## src/rtl/spdif_burst_capture_if.sv

```systemverilog
// spdif_burst_capture_if: MCB command and write-data port between the capture block and the memory controller
interface spdif_burst_capture_if;
  logic cmd_en;
  logic [2:0] cmd_instr;
  logic [5:0] cmd_bl;
  logic [29:0] cmd_byte_addr;
  logic cmd_full;
  logic wr_en;
  logic [31:0] wr_data;
  logic [3:0] wr_mask;
  logic wr_full;
  logic [6:0] wr_count;
  modport master (
    output cmd_en, cmd_instr, cmd_bl, cmd_byte_addr, wr_en, wr_data, wr_mask,
    input cmd_full, wr_full, wr_count
  );
  modport slave (
    input cmd_en, cmd_instr, cmd_bl, cmd_byte_addr, wr_en, wr_data, wr_mask,
    output cmd_full, wr_full, wr_count
  );
endinterface

```

## src/rtl/spdif_burst_capture.sv

```systemverilog
// spdif_burst_capture: B-aligned, channel-filtered S/PDIF subframe capture into MCB write bursts over a DRAM ring.
// Optional SPDIF_CAPTURE_PARITY_CHECK_EN drops and counts words whose E bit is set.
module spdif_burst_capture #(
  parameter int BURST_WORDS = 16,
  parameter logic [29:0] BASE_ADDR = 30'h0,
  parameter int RING_BYTES = 2**20
) (
  input logic clock,
  input logic reset,
  input logic sub_valid,
  input logic [31:0] sub_word,
  input logic start,
  input logic abort,
  input logic [31:0] frames,
  input logic [1:0] chan_mode,
  output logic [31:0] frames_remaining,
  output logic busy,
  output logic done,
  output logic overflow,
  output logic [15:0] parity_errors,
  spdif_burst_capture_if.master mcb
);
  typedef enum logic [2:0] {IDLE, ARM, FILL, CMD, FLUSH} state_t;
  localparam logic [6:0] BW = 7'(BURST_WORDS);
  localparam logic [31:0] RING_MASK = 32'(RING_BYTES - 1);
  state_t state, state_nxt;
  logic [29:0] addr, addr_nxt;
  logic [6:0] fill, blen, flen, len, fill_nxt;
  logic abort_pend, chan_ok, par_ok, cand, accept, push, issue, fifo_full, load;
  logic [1:0] syn;
  assign syn = sub_word[3:2];
  assign load = (state == IDLE) && start;
  assign chan_ok = chan_mode == 2'b01 ? !syn[1] : chan_mode == 2'b10 ? syn == 2'b10 : 1'b1;
`ifdef SPDIF_CAPTURE_PARITY_CHECK_EN
  assign par_ok = !sub_word[0];
`else
  assign par_ok = 1'b1;
`endif
  // the B word that ends ARM is itself the first candidate
  assign cand = sub_valid && chan_ok && frames_remaining != '0 &&
                ((((state == FILL) || (state == ARM && syn == 2'b00)) && !abort) || (state == CMD));
  assign fifo_full = mcb.wr_full || (mcb.wr_count >= 7'd64);
  assign accept = cand && par_ok;
  assign push = accept && !fifo_full;
  assign flen = fill >= BW ? BW : fill;
  assign len = state == FLUSH ? flen : blen;
  assign issue = ((state == CMD) || (state == FLUSH && fill != '0)) && !mcb.cmd_full;
  assign fill_nxt = fill - (issue ? len : 7'd0) + {6'd0, push};
  assign addr_nxt = BASE_ADDR + 30'((32'(addr - BASE_ADDR) + 32'(len) * 32'd4) & RING_MASK);
  assign mcb.cmd_en = issue;
  assign mcb.cmd_instr = 3'b000;
  assign mcb.cmd_bl = issue ? 6'(len - 7'd1) : '0;
  assign mcb.cmd_byte_addr = issue ? addr : '0;
  assign mcb.wr_mask = '0;
  assign done = (state == IDLE) && (frames_remaining == '0);
  always_comb begin
    state_nxt = state;
    case (state)
      IDLE: state_nxt = start && frames != '0 ? ARM : IDLE;
      ARM: state_nxt = abort ? IDLE : sub_valid && syn == 2'b00 ? FILL : ARM;
      FILL: state_nxt = (fill >= BW) || ((abort || frames_remaining == '0) && fill != '0) ? CMD :
                        (abort || frames_remaining == '0) ? IDLE : FILL;
      // leftovers accepted while waiting on cmd_full still get their own burst
      CMD: state_nxt = !issue ? CMD : (abort_pend || abort) ? FLUSH :
                       (frames_remaining == '0 && fill_nxt == '0) ? IDLE : FILL;
      FLUSH: state_nxt = (fill == '0) || (issue && fill == flen) ? IDLE : FLUSH;
      default: state_nxt = IDLE;
    endcase
  end
  always_ff @(posedge clock or posedge reset)
    if (reset) begin
      state <= IDLE;
      busy <= 1'b0;
      frames_remaining <= '0;
      addr <= BASE_ADDR;
      fill <= '0;
      blen <= '0;
      abort_pend <= 1'b0;
      overflow <= 1'b0;
      mcb.wr_en <= 1'b0;
      mcb.wr_data <= '0;
    end else begin
      state <= state_nxt;
      busy <= state_nxt != IDLE;
      mcb.wr_en <= push;
      if (push) mcb.wr_data <= sub_word;
      if (load) begin
        frames_remaining <= frames;
        addr <= BASE_ADDR;
        fill <= '0;
        overflow <= 1'b0;
        abort_pend <= 1'b0;
      end else begin
        if (push) frames_remaining <= frames_remaining - 32'd1;
        if (accept && fifo_full) overflow <= 1'b1;
        if (issue) addr <= addr_nxt;
        fill <= fill_nxt;
        if (state == FILL && state_nxt == CMD) blen <= flen;
        if ((state == FILL || state == CMD) && abort) abort_pend <= 1'b1;
      end
    end
`ifdef SPDIF_CAPTURE_PARITY_CHECK_EN
  logic [15:0] perr;
  always_ff @(posedge clock or posedge reset)
    if (reset) perr <= '0;
    else if (load) perr <= '0;
    else if (cand && !par_ok && perr != 16'hFFFF) perr <= perr + 16'd1;
  assign parity_errors = perr;
`else
  assign parity_errors = '0;
`endif
endmodule
```

## src/flat_wrapper.sv

```systemverilog
// flat-port wrapper written by rule: the top's interface ports become plain ports
module spdif_burst_capture_flat 
#(
  parameter int BURST_WORDS = 16,
  parameter logic [29:0] BASE_ADDR = 30'h0,
  parameter int RING_BYTES = 2**20
)
  (clock, reset, sub_valid, sub_word, start, abort, frames, chan_mode, frames_remaining, busy, done, overflow, parity_errors, mcb_cmd_en, mcb_cmd_instr, mcb_cmd_bl, mcb_cmd_byte_addr, mcb_wr_en, mcb_wr_data, mcb_wr_mask, mcb_cmd_full, mcb_wr_full, mcb_wr_count);
  spdif_burst_capture_if mcb_i ();
  input logic clock;
  input logic reset;
  input logic sub_valid;
  input logic [31:0] sub_word;
  input logic start;
  input logic abort;
  input logic [31:0] frames;
  input logic [1:0] chan_mode;
  output logic [31:0] frames_remaining;
  output logic busy;
  output logic done;
  output logic overflow;
  output logic [15:0] parity_errors;
  output wire logic [$bits(mcb_i.cmd_en)-1:0] mcb_cmd_en;
  output wire logic [$bits(mcb_i.cmd_instr)-1:0] mcb_cmd_instr;
  output wire logic [$bits(mcb_i.cmd_bl)-1:0] mcb_cmd_bl;
  output wire logic [$bits(mcb_i.cmd_byte_addr)-1:0] mcb_cmd_byte_addr;
  output wire logic [$bits(mcb_i.wr_en)-1:0] mcb_wr_en;
  output wire logic [$bits(mcb_i.wr_data)-1:0] mcb_wr_data;
  output wire logic [$bits(mcb_i.wr_mask)-1:0] mcb_wr_mask;
  input wire logic [$bits(mcb_i.cmd_full)-1:0] mcb_cmd_full;
  input wire logic [$bits(mcb_i.wr_full)-1:0] mcb_wr_full;
  input wire logic [$bits(mcb_i.wr_count)-1:0] mcb_wr_count;
  assign mcb_cmd_en = mcb_i.cmd_en;
  assign mcb_cmd_instr = mcb_i.cmd_instr;
  assign mcb_cmd_bl = mcb_i.cmd_bl;
  assign mcb_cmd_byte_addr = mcb_i.cmd_byte_addr;
  assign mcb_wr_en = mcb_i.wr_en;
  assign mcb_wr_data = mcb_i.wr_data;
  assign mcb_wr_mask = mcb_i.wr_mask;
  assign mcb_i.cmd_full = mcb_cmd_full;
  assign mcb_i.wr_full = mcb_wr_full;
  assign mcb_i.wr_count = mcb_wr_count;
  spdif_burst_capture #(.BURST_WORDS(BURST_WORDS), .BASE_ADDR(BASE_ADDR), .RING_BYTES(RING_BYTES)) u_core (.clock(clock), .reset(reset), .sub_valid(sub_valid), .sub_word(sub_word), .start(start), .abort(abort), .frames(frames), .chan_mode(chan_mode), .frames_remaining(frames_remaining), .busy(busy), .done(done), .overflow(overflow), .parity_errors(parity_errors), .mcb(mcb_i));
endmodule
```

## config.mk

```make
export PLATFORM = ihp-sg13g2
export DESIGN_NAME = spdif_burst_capture_flat
export DESIGN_NICKNAME = d
export VERILOG_FILES = /design/src/rtl/spdif_burst_capture_if.sv /design/src/rtl/spdif_burst_capture.sv /design/src/flat_wrapper.sv
export SDC_FILE = /design/constraint.sdc
export NUM_CORES = 1
export LEC_CHECK = 0
export ABC_AREA = 1
export BUFFER_PORTS_ARGS = -buffer_cell sg13g2_buf_2
export CAP_MARGIN = 0
export CORE_AREA = 35 35 181 199
export CTS_CLUSTER_DIAMETER = 30
export CTS_CLUSTER_SIZE = 5
export DETAILED_ROUTE_END_ITERATION = 12
export DIE_AREA = 0 0 216 234
export PLACE_DENSITY_LB_ADDON = 0.12
export SYNTH_ARGS = -nofsm -noshare
export SYNTH_HDL_FRONTEND = slang
export SYNTH_SLANG_ARGS = --single-unit
```

## constraint.sdc

```tcl
create_clock -name clock -period 2.8 [get_ports clock]
set_input_delay 0.56 -clock clock [delete_from_list [all_inputs] [get_ports clock]]
set_output_delay 0.56 -clock clock [all_outputs]
set_load 0.03 [all_outputs]
```

==> qor.yml, run 1 <==
wirelength_microns: 27200
tightest_slew_ns: 0.354
slowest_stage: "dfrbpq_1"
clock_latency_ns: 0.31
hold_buffers: 0
dp_hpwl_microns: 22800
run_status: "finished with violations"
syn-instance-count: 697
cp_num_buf_inv: 2
vias: 5226
post_route_cells_drive_above_1_share: 0.247
critical-path-max-stage-delay_ns: 0.22
nWellTaps: 0
die_h_microns: 234
power.density_nw_per_um2: 493
grt_pass1_vias: 5441
final_cell_mix: "buf_2 (172), inv_1 (112), dfrbpq_1 (100)"
clock_power_share: 0.204
fp.dieW_microns: 216
endpoint_kind: "output port"
violations: "fanout limit"
initial_core_util: 0.448
antenna_cells: 0
maxSlewHeadroom: 0.859
syn2layout_area_growth_pct: 25.1
final.setup.tns_ns: 0
timing.hold.ws_ns: 0.291
cp_common_cell: "nor3_2"
grt_max_degree: 17
antenna_found_initial: 0
yosysSeqAreaShare: 0.476
fp.coreArea_sq_um: 23200
setup.worst_path.start_class: "flip-flop"
fanout_violations: 1
cts_tree: "done"
final_antenna_net_count: 0
drv_cap: 0
syn_avg_cell_area_sq_um: 14.9
clock_sinks: 101
first_pass_iters: 6
synth_cell_types: 31
drt-initial-drc-count: 230
rsz0062_at_grt: "false"
hold_path_class: "reg2reg"
vias_per_cell: 5.61
synth_flop_cell: "dfrbpq_1"
drv_slew: 0
crit_required_ns: 2.24
arrival_ns: 2.06
cp_max_fo: 5
gp_congestion: 0.588
cts.path.max_buffers: 2
fmax_ghz: 0.382
avgRoutedWirePerCell_microns: 29.2
max-vdd-ir-drop_v: 0.00542
finish.net_count: 1003
finClkSkew_ns: 0.0194
report.final.hold_viol_count: 0
die_area_sq_um: 50500
drc: 0
crit_chain: "nor2_2 -> nand4_1 -> nor3_2 -> nand4_1 -> nor3_2 -> nand3_1 -> nor3_2 -> inv_1 -> nor4_2 -> buf_2"
power.internal_mw: 4.37
netSwitchingFraction: 0.319
grt_overflow: 0
worstSetupPathType: "reg2out"
port-buffer-count: 166
ios: 208
timing.final.crit_share: 0.934
layout_commonest_cell: "buf_2"
grt_first_pass_wirelength_microns: 39800
path_clk_slew_ns: 0.03
switching_power_mw: 2.05
leakagePower_nw: 708
seq_power_share: 0.460
finalCriticalPeriod_ns: 2.62
yosys_register_bits: 101
cts_made_buffers: 17
pwr-share-comb: 0.337
num_rows: 42
cts_max_level: 4
yosys_warnings: 1
clockRootBuffer: "buf_8"
critPathTopFamily: "simple AND/OR/NAND/NOR gates"
grtUsageTotal: 0.0699
syn_area_sq_um: 10400
finalSetupViolCount: 0
==> synthesized netlist by cell type, drive strengths merged, types with 14 or more instances <==
cell type / instances / area share
a21oi: 31 / 0.029
a221oi: 17 / 0.024
and2: 14 / 0.012
buf: 59 / 0.044
dfrbpq: 101 / 0.48
inv: 105 / 0.056
mux2: 30 / 0.052
nand2: 64 / 0.048
nand3: 19 / 0.017
nor2: 96 / 0.071
nor2b: 14 / 0.012
nor3: 32 / 0.033
nor4: 14 / 0.018
o21ai: 41 / 0.036
xnor2: 18 / 0.025
==> power by group through the flow <==
stage          logic [mW]  registers (mW)  clock network [mW]
6_report             2.16            2.95                1.31
5_1_grt              2.37            3.00                1.39
4_1_cts              2.18            2.95                1.33
3_5_place_dp         2.16            2.97                   0
3_3_place_gp         2.14            2.95                   0
2_1_floorplan        1.09            3.30                   0
==> per-stage QoR <==
stage	instance area [sq um]	utilization	total power, mW	cells	worst slack [ns]
after floorplan	10600	-	4.39	731	0.294
after global placement	12100	0.521	5.10	888	0.280
after detailed placement	12100	0.521	5.13	888	0.209
after CTS	12900	0.556	6.46	917	0.0489
after global routing	13000	0.561	6.75	932	0.0131
final	13000	0.561	6.42	932	0.185
==> worst min-delay path: stages (launching register included) <==
cell and delay [ns]:
dfrbpq_1 0.18, nand2_1 0.04, o21ai_1 0.04
==> registers in the layout, summed over array words and instances (netlist names) <==
name and count:
u_core.abort_pend 1, u_core.addr 18, u_core.blen 5, u_core.busy 1, u_core.fill 7, u_core.frames_remaining 32, u_core.mcb.wr_data 32, u_core.mcb.wr_en 1
u_core.overflow 1, u_core.state 3
==> path summary, 6_finish.rpt <==
kind,from,slack [ns],depth (start not counted),to
max,u_core.frames_remaining[0],0.18,10,done
min,u_core.blen[3],0.29,2,u_core.blen[3]
max in group asynchronous,reset,1.54,5,u_core.frames_remaining[15]
max reg2reg,u_core.frames_remaining[0],0.27,23,u_core.frames_remaining[29]
min reg2reg,u_core.blen[3],0.29,2,u_core.blen[3]
min in group asynchronous,reset,0.61,2,u_core.addr[6]
==> logic make-up after synthesis <==
kind of cell / after synthesis / synth area share
buffers and inverters: 164 / 0.0995
DFF: 101 / 0.476
and+or+nand+nor: 272 / 0.230
other: 1 / 0.000699
AOI/OAI and AO/OA: 103 / 0.104
xor gates and xnor gates: 26 / 0.0363
muxes: 30 / 0.0524
==> area by class of cell <==
| type | instances | area (sq um) |
|---|---|---|
| Inverter | 105 | 579 |
| Clock buffer | 17 | 749 |
| Multi-Input combinational cell | 431 | 4410 |
| Timing Repair Buffer | 232 | 2000 |
| Clock inverter | 11 | 59.9 |
| Tie cell | 35 | 254 |
| Fill cell | 1297 | 10200 |
| Sequential cell | 101 | 4950 |
==> what timing repair did <==
| item | in CTS | in global routing |
|---|---|---|
| pin swaps | 1 | 9 |
| setup buffers | 1 | 15 |
| resized for setup | 0 | 4 |
| setup endpoints to repair | 1 | 6 |
==> routing by layer <==
layer	part of all wire	wire length, microns	track usage
Metal3	0.47	12800	0.119
Metal2	0.51	14000	0.166
Metal5	0	0	0
Metal4	0.017	472	0
Power figures use the tool's default switching activity.
==> inputs of run 2 (changes only) <==
==> constraint.sdc (replaced) <==
create_clock -name clock -period 3.2 [get_ports clock]
set_input_delay 0.64 -clock clock [delete_from_list [all_inputs] [get_ports clock]]
set_output_delay 0.64 -clock clock [all_outputs]
set_load 0.03 [all_outputs]
==> run 2 against run 1 <==
The flow still finishes with violations (fanout limit). Core utilization decreased by 0.67 points. Worst setup slack improved by 0.080 ns. Clock power shrank 13%. Via count down 0.34%. Combinational power is 13% lower. Flip-flop and latch count unchanged. Global-route usage grew 0.16 points. Wire length up 0.55%. Non-clock buffer count is 18 lower. Total power decreased by 13%. Critical path depth unchanged.
==> qor.yml, run 2 (synthesis gave the netlist of run 1 again) <==
run_status: "finished with violations"  # unchanged
violations: "fanout limit"  # unchanged
largest_registers: "u_core.frames_remaining x32, u_core.mcb.wr_data x32, u_core.addr x18"  # unchanged
drv_cap: 0  # unchanged
timing.final.crit_share: 0.917
clockRootBuffer: "buf_8"  # unchanged
grt_most_used_layer: "Metal2"  # unchanged
power.internal_mw: 3.81  # was 4.37 mW
worstHoldPathCells: 2  # unchanged
setup.worst_path.start_class: "flip-flop"  # unchanged
finalCriticalPeriod_ns: 2.93
finish.net_count: 985  # was 1003
grt_overflow: 0  # unchanged
hp-start: "u_core.blen[3]"  # unchanged
initial_core_util: 0.448  # unchanged
seq_power_share: 0.461  # was 0.460
finClkSkew_ns: 0.00701  # was 0.0194 ns
dp_hpwl_microns: 23100  # was 22800 microns
reg2reg_to: "u_core.frames_remaining[24]"  # was u_core.frames_remaining[29]
timing.final.ws_setup_ns: 0.265  # was 0.185 ns
metal2_usage: 0.173  # was 0.166
report.final.hold_viol_count: 0  # unchanged
maxSlewHeadroom: 0.880  # was 0.859
drt-metal2-wl_microns: 14200  # was 14000 microns
critPathTopFamily: "simple AND/OR/NAND/NOR gates"  # unchanged
power_mw: 5.60  # was 6.42 mW
die_area_sq_um: 50500  # unchanged
critical-path-max-stage-delay_ns: 0.28  # was 0.22 ns
r2r-start: "u_core.frames_remaining[0]"  # unchanged
clock_power_share: 0.204  # about the same
min_to: "u_core.blen[3]"  # unchanged
max-vdd-ir-drop_v: 0.00589  # was 0.00542 V
fanout_violations: 1  # unchanged
placedInstanceArea_sq_um: 12000  # was 12100 sq um
fp.dieW_microns: 216  # unchanged
drc: 0  # unchanged
grt_pass1_vias: 5375  # was 5441
fp.coreArea_sq_um: 23200  # unchanged
wirelength_microns: 27400  # was 27200 microns
antenna_found_initial: 0  # unchanged
power.density_nw_per_um2: 436  # was 493 nW/um^2
cp_common_cell: "nor3_2"  # unchanged
avgRoutedWirePerCell_microns: 30.0  # was 29.2 microns
vias_per_cell: 5.70  # was 5.61
final_area_sq_um: 12800  # was 13000 sq um
tightest_slew_ns: 0.302  # was 0.354 ns
slowest_stage: "nand4_1"  # was dfrbpq_1
leakagePower_nw: 721  # was 708 nW
arrival_ns: 2.29  # was 2.06 ns
cts_max_level: 4  # unchanged
crit_chain: "nor2_2 -> nand4_1 -> nor3_2 -> nand4_1 -> nor3_2 -> nand3_1 -> nor3_2 -> inv_1 -> nor4_1 -> buf_2"  # was nor2_2 -> nand4_1 -> nor3_2 -> nand4_1 -> nor3_2 -> nand3_1 -> nor3_2 -> inv_1 -> nor4_2 -> buf_2
clock_sinks: 101  # unchanged
drv_slew: 0  # unchanged
pwr-share-comb: 0.335  # was 0.337
preCtsSetupSlack_ns: 0.319  # was 0.209 ns
post_route_cells_drive_above_1_share: 0.243  # was 0.247
clock_latency_ns: 0.30  # was 0.31 ns
drt-initial-drc-count: 292  # was 230
ios: 208  # unchanged
ff2ff_setup_slack_ns: 0.38  # was 0.27 ns
antenna_cells: 0  # unchanged
path_clk_slew_ns: 0.03  # about the same
cp_num_buf_inv: 2  # unchanged
vias: 5208  # was 5226
cts_made_buffers: 17  # unchanged
first_pass_iters: 4  # was 6
final_cells: 914  # was 932
metal3WireLength_microns: 12600  # was 12800 microns
num_rows: 42  # unchanged
die_h_microns: 234  # unchanged
metal4_length_microns: 504  # was 472 microns
grt_first_pass_wirelength_microns: 40400  # was 39800 microns
n_fill_cell: 1284  # was 1297
crit_required_ns: 2.56  # was 2.24 ns
final_antenna_net_count: 0  # unchanged
port-buffer-count: 166  # unchanged
final.setup.tns_ns: 0  # unchanged
syn2layout_area_growth_pct: 23.6  # was 25.1%
netSwitchingFraction: 0.319  # about the same
fmax_ghz: 0.341
cts_tree: "done"  # unchanged
cp_max_fo: 5  # unchanged
layout_commonest_cell: "buf_2"  # unchanged
cts.path.max_buffers: 2  # unchanged
final_cell_mix: "buf_2 (167), inv_1 (112), dfrbpq_1 (101)"  # was buf_2 (172), inv_1 (112), dfrbpq_1 (100)
reg2reg_depth: 15  # was 23
endpoint_kind: "output port"  # unchanged
hold_path_class: "reg2reg"  # unchanged
use_metal4: 0  # unchanged
gp_congestion: 0.592  # was 0.588
metal3_usage: 0.119  # unchanged
switching_power_mw: 1.79  # was 2.05 mW
dp.cells: 883  # was 888
grtUsageTotal: 0.0715  # was 0.0699
grt_max_degree: 17  # unchanged
nWellTaps: 0  # unchanged
critical_path.startpoint: "u_core.frames_remaining[0]"  # unchanged
worstSetupPathType: "reg2out"  # unchanged
finalSetupViolCount: 0  # unchanged
[run 2: cell count changes in the layout (fill, tap and decap cells not counted)]
cell,previous run,this run
dfrbpq_2,1,0
dfrbpq_1,100,101
nor4_1,10,11
nand2_1,53,54
nand2_2,11,10
nor4_2,4,3
buf_2,172,167
buf_1,60,47
[run 2: per-stage QoR]
step                hold slack [ns]   util
finish                        0.294  0.555
global route                  0.312  0.555
CTS                           0.295  0.554
detailed placement            0.285  0.519
global placement              0.280  0.519
floorplan                     0.269      -
[run 2: power by group through the flow]
stage               combinational [mW]  clock [mW]  sequential (mW)
CTS                               1.90        1.17             2.59
finish                            1.88        1.14             2.58
global route                      2.07        1.22             2.63
floorplan                        0.953           0             2.89
global placement                  1.87           0             2.58
detailed placement                1.89           0             2.60
[run 2: per-layer routing]
layer   vias to the layer above  share of wire
Metal5                        -              0
Metal3                       79           0.46
Metal4                        0          0.018
Metal1                     2720              -
Metal2                     2409           0.52
[run 2: worst register-to-register path, stage by stage, from the launching register on]
cell      delay [ns]
dfrbpq_1        0.22
nor2_2          0.11
nand4_1         0.24
nor3_2          0.17
nand4_1         0.28
nor3_2          0.20
nand3_1         0.16
nor3_2          0.21
buf_1           0.13
nor3_2          0.08
nor2_1          0.23
inv_1           0.23
buf_1           0.20
nand2b_1        0.09
a22oi_1         0.06
o21ai_1         0.05
[run 2: repair_timing]
item                       CTS  global route
resized for setup            0             0
setup endpoints to repair    0             2
hold buffers                 0             0
setup buffers                0             3
[run 2: how the worst max path moves through the flow]
stage / end / slack (ns) / depth (start not counted)
3_5_place_dp: u_core.frames_remaining[24] / 0.32 / 14
6_report: done / 0.27 / 10
3_3_place_gp: u_core.frames_remaining[24] / 0.43 / 14
4_1_cts: done / 0.13 / 10
2_1_floorplan: u_core.abort_pend / 0.61 / 1
5_1_grt: done / -0.004 / 10
[run 2: cell type report]
class                   count  area (sq um)  share of cell area
flip-flops and latches    101          4950               0.385
clock buffers              17           749              0.0583
repair buffers            214          1860               0.144
clock inverters            11          59.9             0.00466
inverters                 105           579              0.0451
tie cells                  35           254              0.0198
multi-input cells         431          4400               0.343
==> inputs of run 3 (changes only) <==
--- a/config.mk
+++ b/config.mk
@@ -5,14 +5,14 @@
 export SDC_FILE = /design/constraint.sdc
 export NUM_CORES = 1
 export LEC_CHECK = 0
-export ABC_AREA = 1
-export BUFFER_PORTS_ARGS = -buffer_cell sg13g2_buf_2
+export BUFFER_PORTS_ARGS = -buffer_cell sg13g2_buf_4
 export CAP_MARGIN = 0
-export CORE_AREA = 35 35 181 199
+export CORE_AREA = 35 35 188 206
 export CTS_CLUSTER_DIAMETER = 30
 export CTS_CLUSTER_SIZE = 5
 export DETAILED_ROUTE_END_ITERATION = 12
-export DIE_AREA = 0 0 216 234
+export DIE_AREA = 0 0 223 241
+export GPL_ROUTABILITY_DRIVEN = 0
 export PLACE_DENSITY_LB_ADDON = 0.12
 export SYNTH_ARGS = -nofsm -noshare
 export SYNTH_HDL_FRONTEND = slang
==> run 3 against run 2 <==
Via count rose by 13%. Synthesized area rose by 8.7%. Critical endpoint is now mcb_cmd_bl[4]. Synthesized cell count rose by 6.6%. Cell count rose by 3.7%. Sequential share of layout area fell by 4.3 points. The flow still finishes with violations (fanout limit). Core utilization rose by 1.5 points. Total power rose by 14%.
==> qor.yml, run 3 <==
finalCriticalPeriod_ns: 2.71  # was 2.93 ns
preCtsSetupSlack_ns: 0.474  # was 0.319 ns
layout_commonest_cell: "buf_4"  # was buf_2
timing.hold.ws_ns: 0.286  # was 0.294 ns
utilization: 0.570  # was 0.555
antenna_cells: 0  # unchanged
antenna_found_initial: 0  # unchanged
vias_per_cell: 6.19  # was 5.70
setup.worst_path.start_class: "flip-flop"  # unchanged
cts_made_buffers: 17  # unchanged
yosysSeqAreaShare: 0.438  # was 0.476
reg2reg_depth: 12  # was 15
yosys.area.top_type: "dfrbpq_1"  # unchanged
maxSlewHeadroom: 0.823  # was 0.880
syn-instance-count: 743  # was 697
grt_pass1_vias: 6134  # was 5375
synth_flop_cell: "dfrbpq_1"  # unchanged
die_area_sq_um: 53700  # was 50500 sq um
drc: 0  # unchanged
endpoint_kind: "output port"  # unchanged
cts.path.max_buffers: 2  # unchanged
drt-initial-drc-count: 347  # was 292
grtUsageTotal: 0.0733  # was 0.0715
rsz0062_at_grt: "false"
wirelength_microns: 30000  # was 27400 microns
cts_tree: "done"  # unchanged
path_clk_slew_ns: 0.03  # about the same
finish.net_count: 1019  # was 985
cp_max_fo: 8  # was 5
critical_path.startpoint: "u_core.state[0]"  # was u_core.frames_remaining[0]
leakagePower_nw: 786  # was 721 nW
synth_commonest_cells: "dfrbpq_1 (101), nor2_1 (74), o21ai_1 (72), buf_1 (65), nand2_1 (48)"  # was dfrbpq_1 (101), inv_1 (101), nor2_1 (86), nand2_1 (54), buf_1 (53)
fp.dieW_microns: 223  # was 216 microns
power.density_nw_per_um2: 439  # was 436 nW/um^2
initial_core_util: 0.445  # was 0.448
timing.final.ws_setup_ns: 0.494  # was 0.265 ns
first_pass_iters: 4  # unchanged
report.final.hold_viol_count: 0  # unchanged
dp_hpwl_microns: 25500  # was 23100 microns
finClkSkew_ns: 0.00522  # was 0.00701 ns
cts.repair.resized: 0  # unchanged
yosys_warnings: 1  # unchanged
synth_cell_types: 37  # was 31
final_area_sq_um: 14500  # was 12800 sq um
run_status: "finished with violations"  # unchanged
nWellTaps: 0  # unchanged
syn2layout_area_growth_pct: 28.2  # was 23.6%
synth.most_common_cell: "dfrbpq_1"
drv_slew: 0  # unchanged
die_h_microns: 241  # was 234 microns
arrival_ns: 2.07  # was 2.29 ns
placedInstanceArea_sq_um: 13700  # was 12000 sq um
hold_buffers: 0  # unchanged
port-buffer-count: 166  # unchanged
grt_max_degree: 17  # unchanged
hp-start: "u_core.abort_pend"  # was u_core.blen[3]
violations: "fanout limit"  # unchanged
clockRootBuffer: "buf_8"  # unchanged
finalSetupViolCount: 0  # unchanged
syn_area_sq_um: 11300  # was 10400 sq um
final.setup.tns_ns: 0  # unchanged
post_route_cells_drive_above_1_share: 0.213  # was 0.243
synth.area.top_cells: "dfrbpq_1 (44%), mux2_1 (6.6%), o21ai_1 (5.8%)"  # was dfrbpq_1 (48%), nor2_1 (6.0%), inv_1 (5.3%)
largest_registers: "u_core.frames_remaining x32, u_core.mcb.wr_data x32, u_core.addr x18"  # unchanged
grt_overflow: 0  # unchanged
fmax_ghz: 0.370  # was 0.341 GHz
final_cell_mix: "buf_4 (166), dfrbpq_1 (101), nor2_1 (74)"  # was buf_2 (167), inv_1 (112), dfrbpq_1 (101)
syn_avg_cell_area_sq_um: 15.2  # was 14.9 sq um
final_antenna_net_count: 0  # unchanged
max-vdd-ir-drop_v: 0.00485  # was 0.00589 V
worstSetupPathType: "reg2out"  # unchanged
worstHoldPathCells: 2  # unchanged
ios: 208  # unchanged
hold_path_class: "reg2reg"  # unchanged
avgRoutedWirePerCell_microns: 31.6  # was 30.0 microns
cts_max_level: 4  # unchanged
clock_sinks: 101  # unchanged
drv_cap: 0  # unchanged
cts_setup_buffers: 0  # unchanged
crit_required_ns: 2.56  # about the same
timing.final.crit_share: 0.846  # was 0.917
yosys_register_bits: 101  # unchanged
fp.coreArea_sq_um: 25400  # was 23200 sq um
grt_first_pass_wirelength_microns: 44400  # was 40400 microns
clock_latency_ns: 0.30  # about the same
tightest_slew_ns: 0.443  # was 0.302 ns
r2r-start: "u_core.frames_remaining[11]"  # was u_core.frames_remaining[0]
vias: 5870  # was 5208
fanout_violations: 1  # unchanged
num_rows: 44  # was 42
synth_top_cell_area_share: 0.438  # was 0.476
[run 3: per-layer routing]
metal	up-vias	global-route usage	wire [microns]
Metal5	-	0	0
Metal3	141	0.128	14600
Metal1	2967	-	-
Metal2	2762	0.168	14600
Metal4	0	0	765
[run 3: final timing paths]
kind / slack [ns] / endpoint
setup / recovery: 0.49 / mcb_cmd_bl[4]
hold / removal: 0.29 / u_core.abort_pend
max in group asynchronous: 1.80 / u_core.addr[7]
hold reg to reg: 0.29 / u_core.abort_pend
setup reg to reg: 0.65 / u_core.fill[6]
min in group asynchronous: 0.70 / u_core.overflow
[run 3: critical path: stages, from the launching register on]
cell and delay, ns:
dfrbpq_1 0.19, buf_1 0.14, nand2b_1 0.24, o21ai_1 0.33
nand2_2 0.21, or3_1 0.23, nor2_1 0.09, xnor2_1 0.08
nor2_1 0.11, buf_4 0.15
[run 3: through the flow]
stage / cells / power (mW)
after floorplan: 777 / 4.27
after global placement: 920 / 5.17
after detailed placement: 920 / 5.21
after CTS: 948 / 6.39
after global routing: 948 / 6.68
final: 948 / 6.36
[run 3: where the power goes]
group | switching, mW | internal, mW | total, mW
combinational | 1.44 | 1.05 | 2.49
sequential | 0.303 | 2.41 | 2.72
clock | 0.392 | 0.758 | 1.15
[run 3: cell families (layout without fill, tap and decap cells)]
family          Yosys count  in the layout  share of synthesized area
compound gates          140            140                      0.123
other cells               1             35                   0.000643
xor+xnor                 32             32                     0.0411
buf+inv                 121            292                     0.0836
mux                      41             41                     0.0659
simple gates            307            307                      0.247
flops                   101            101                      0.438
[run 3: area by class of cell]
type	count	area [sq um]
Clock inverter	11	59.9
Multi-Input combinational cell	520	5390
Fill cell	1366	10900
Inverter	39	227
Timing Repair Buffer	225	2840
Sequential cell	101	4950
Tie cell	35	254
Clock buffer	17	749
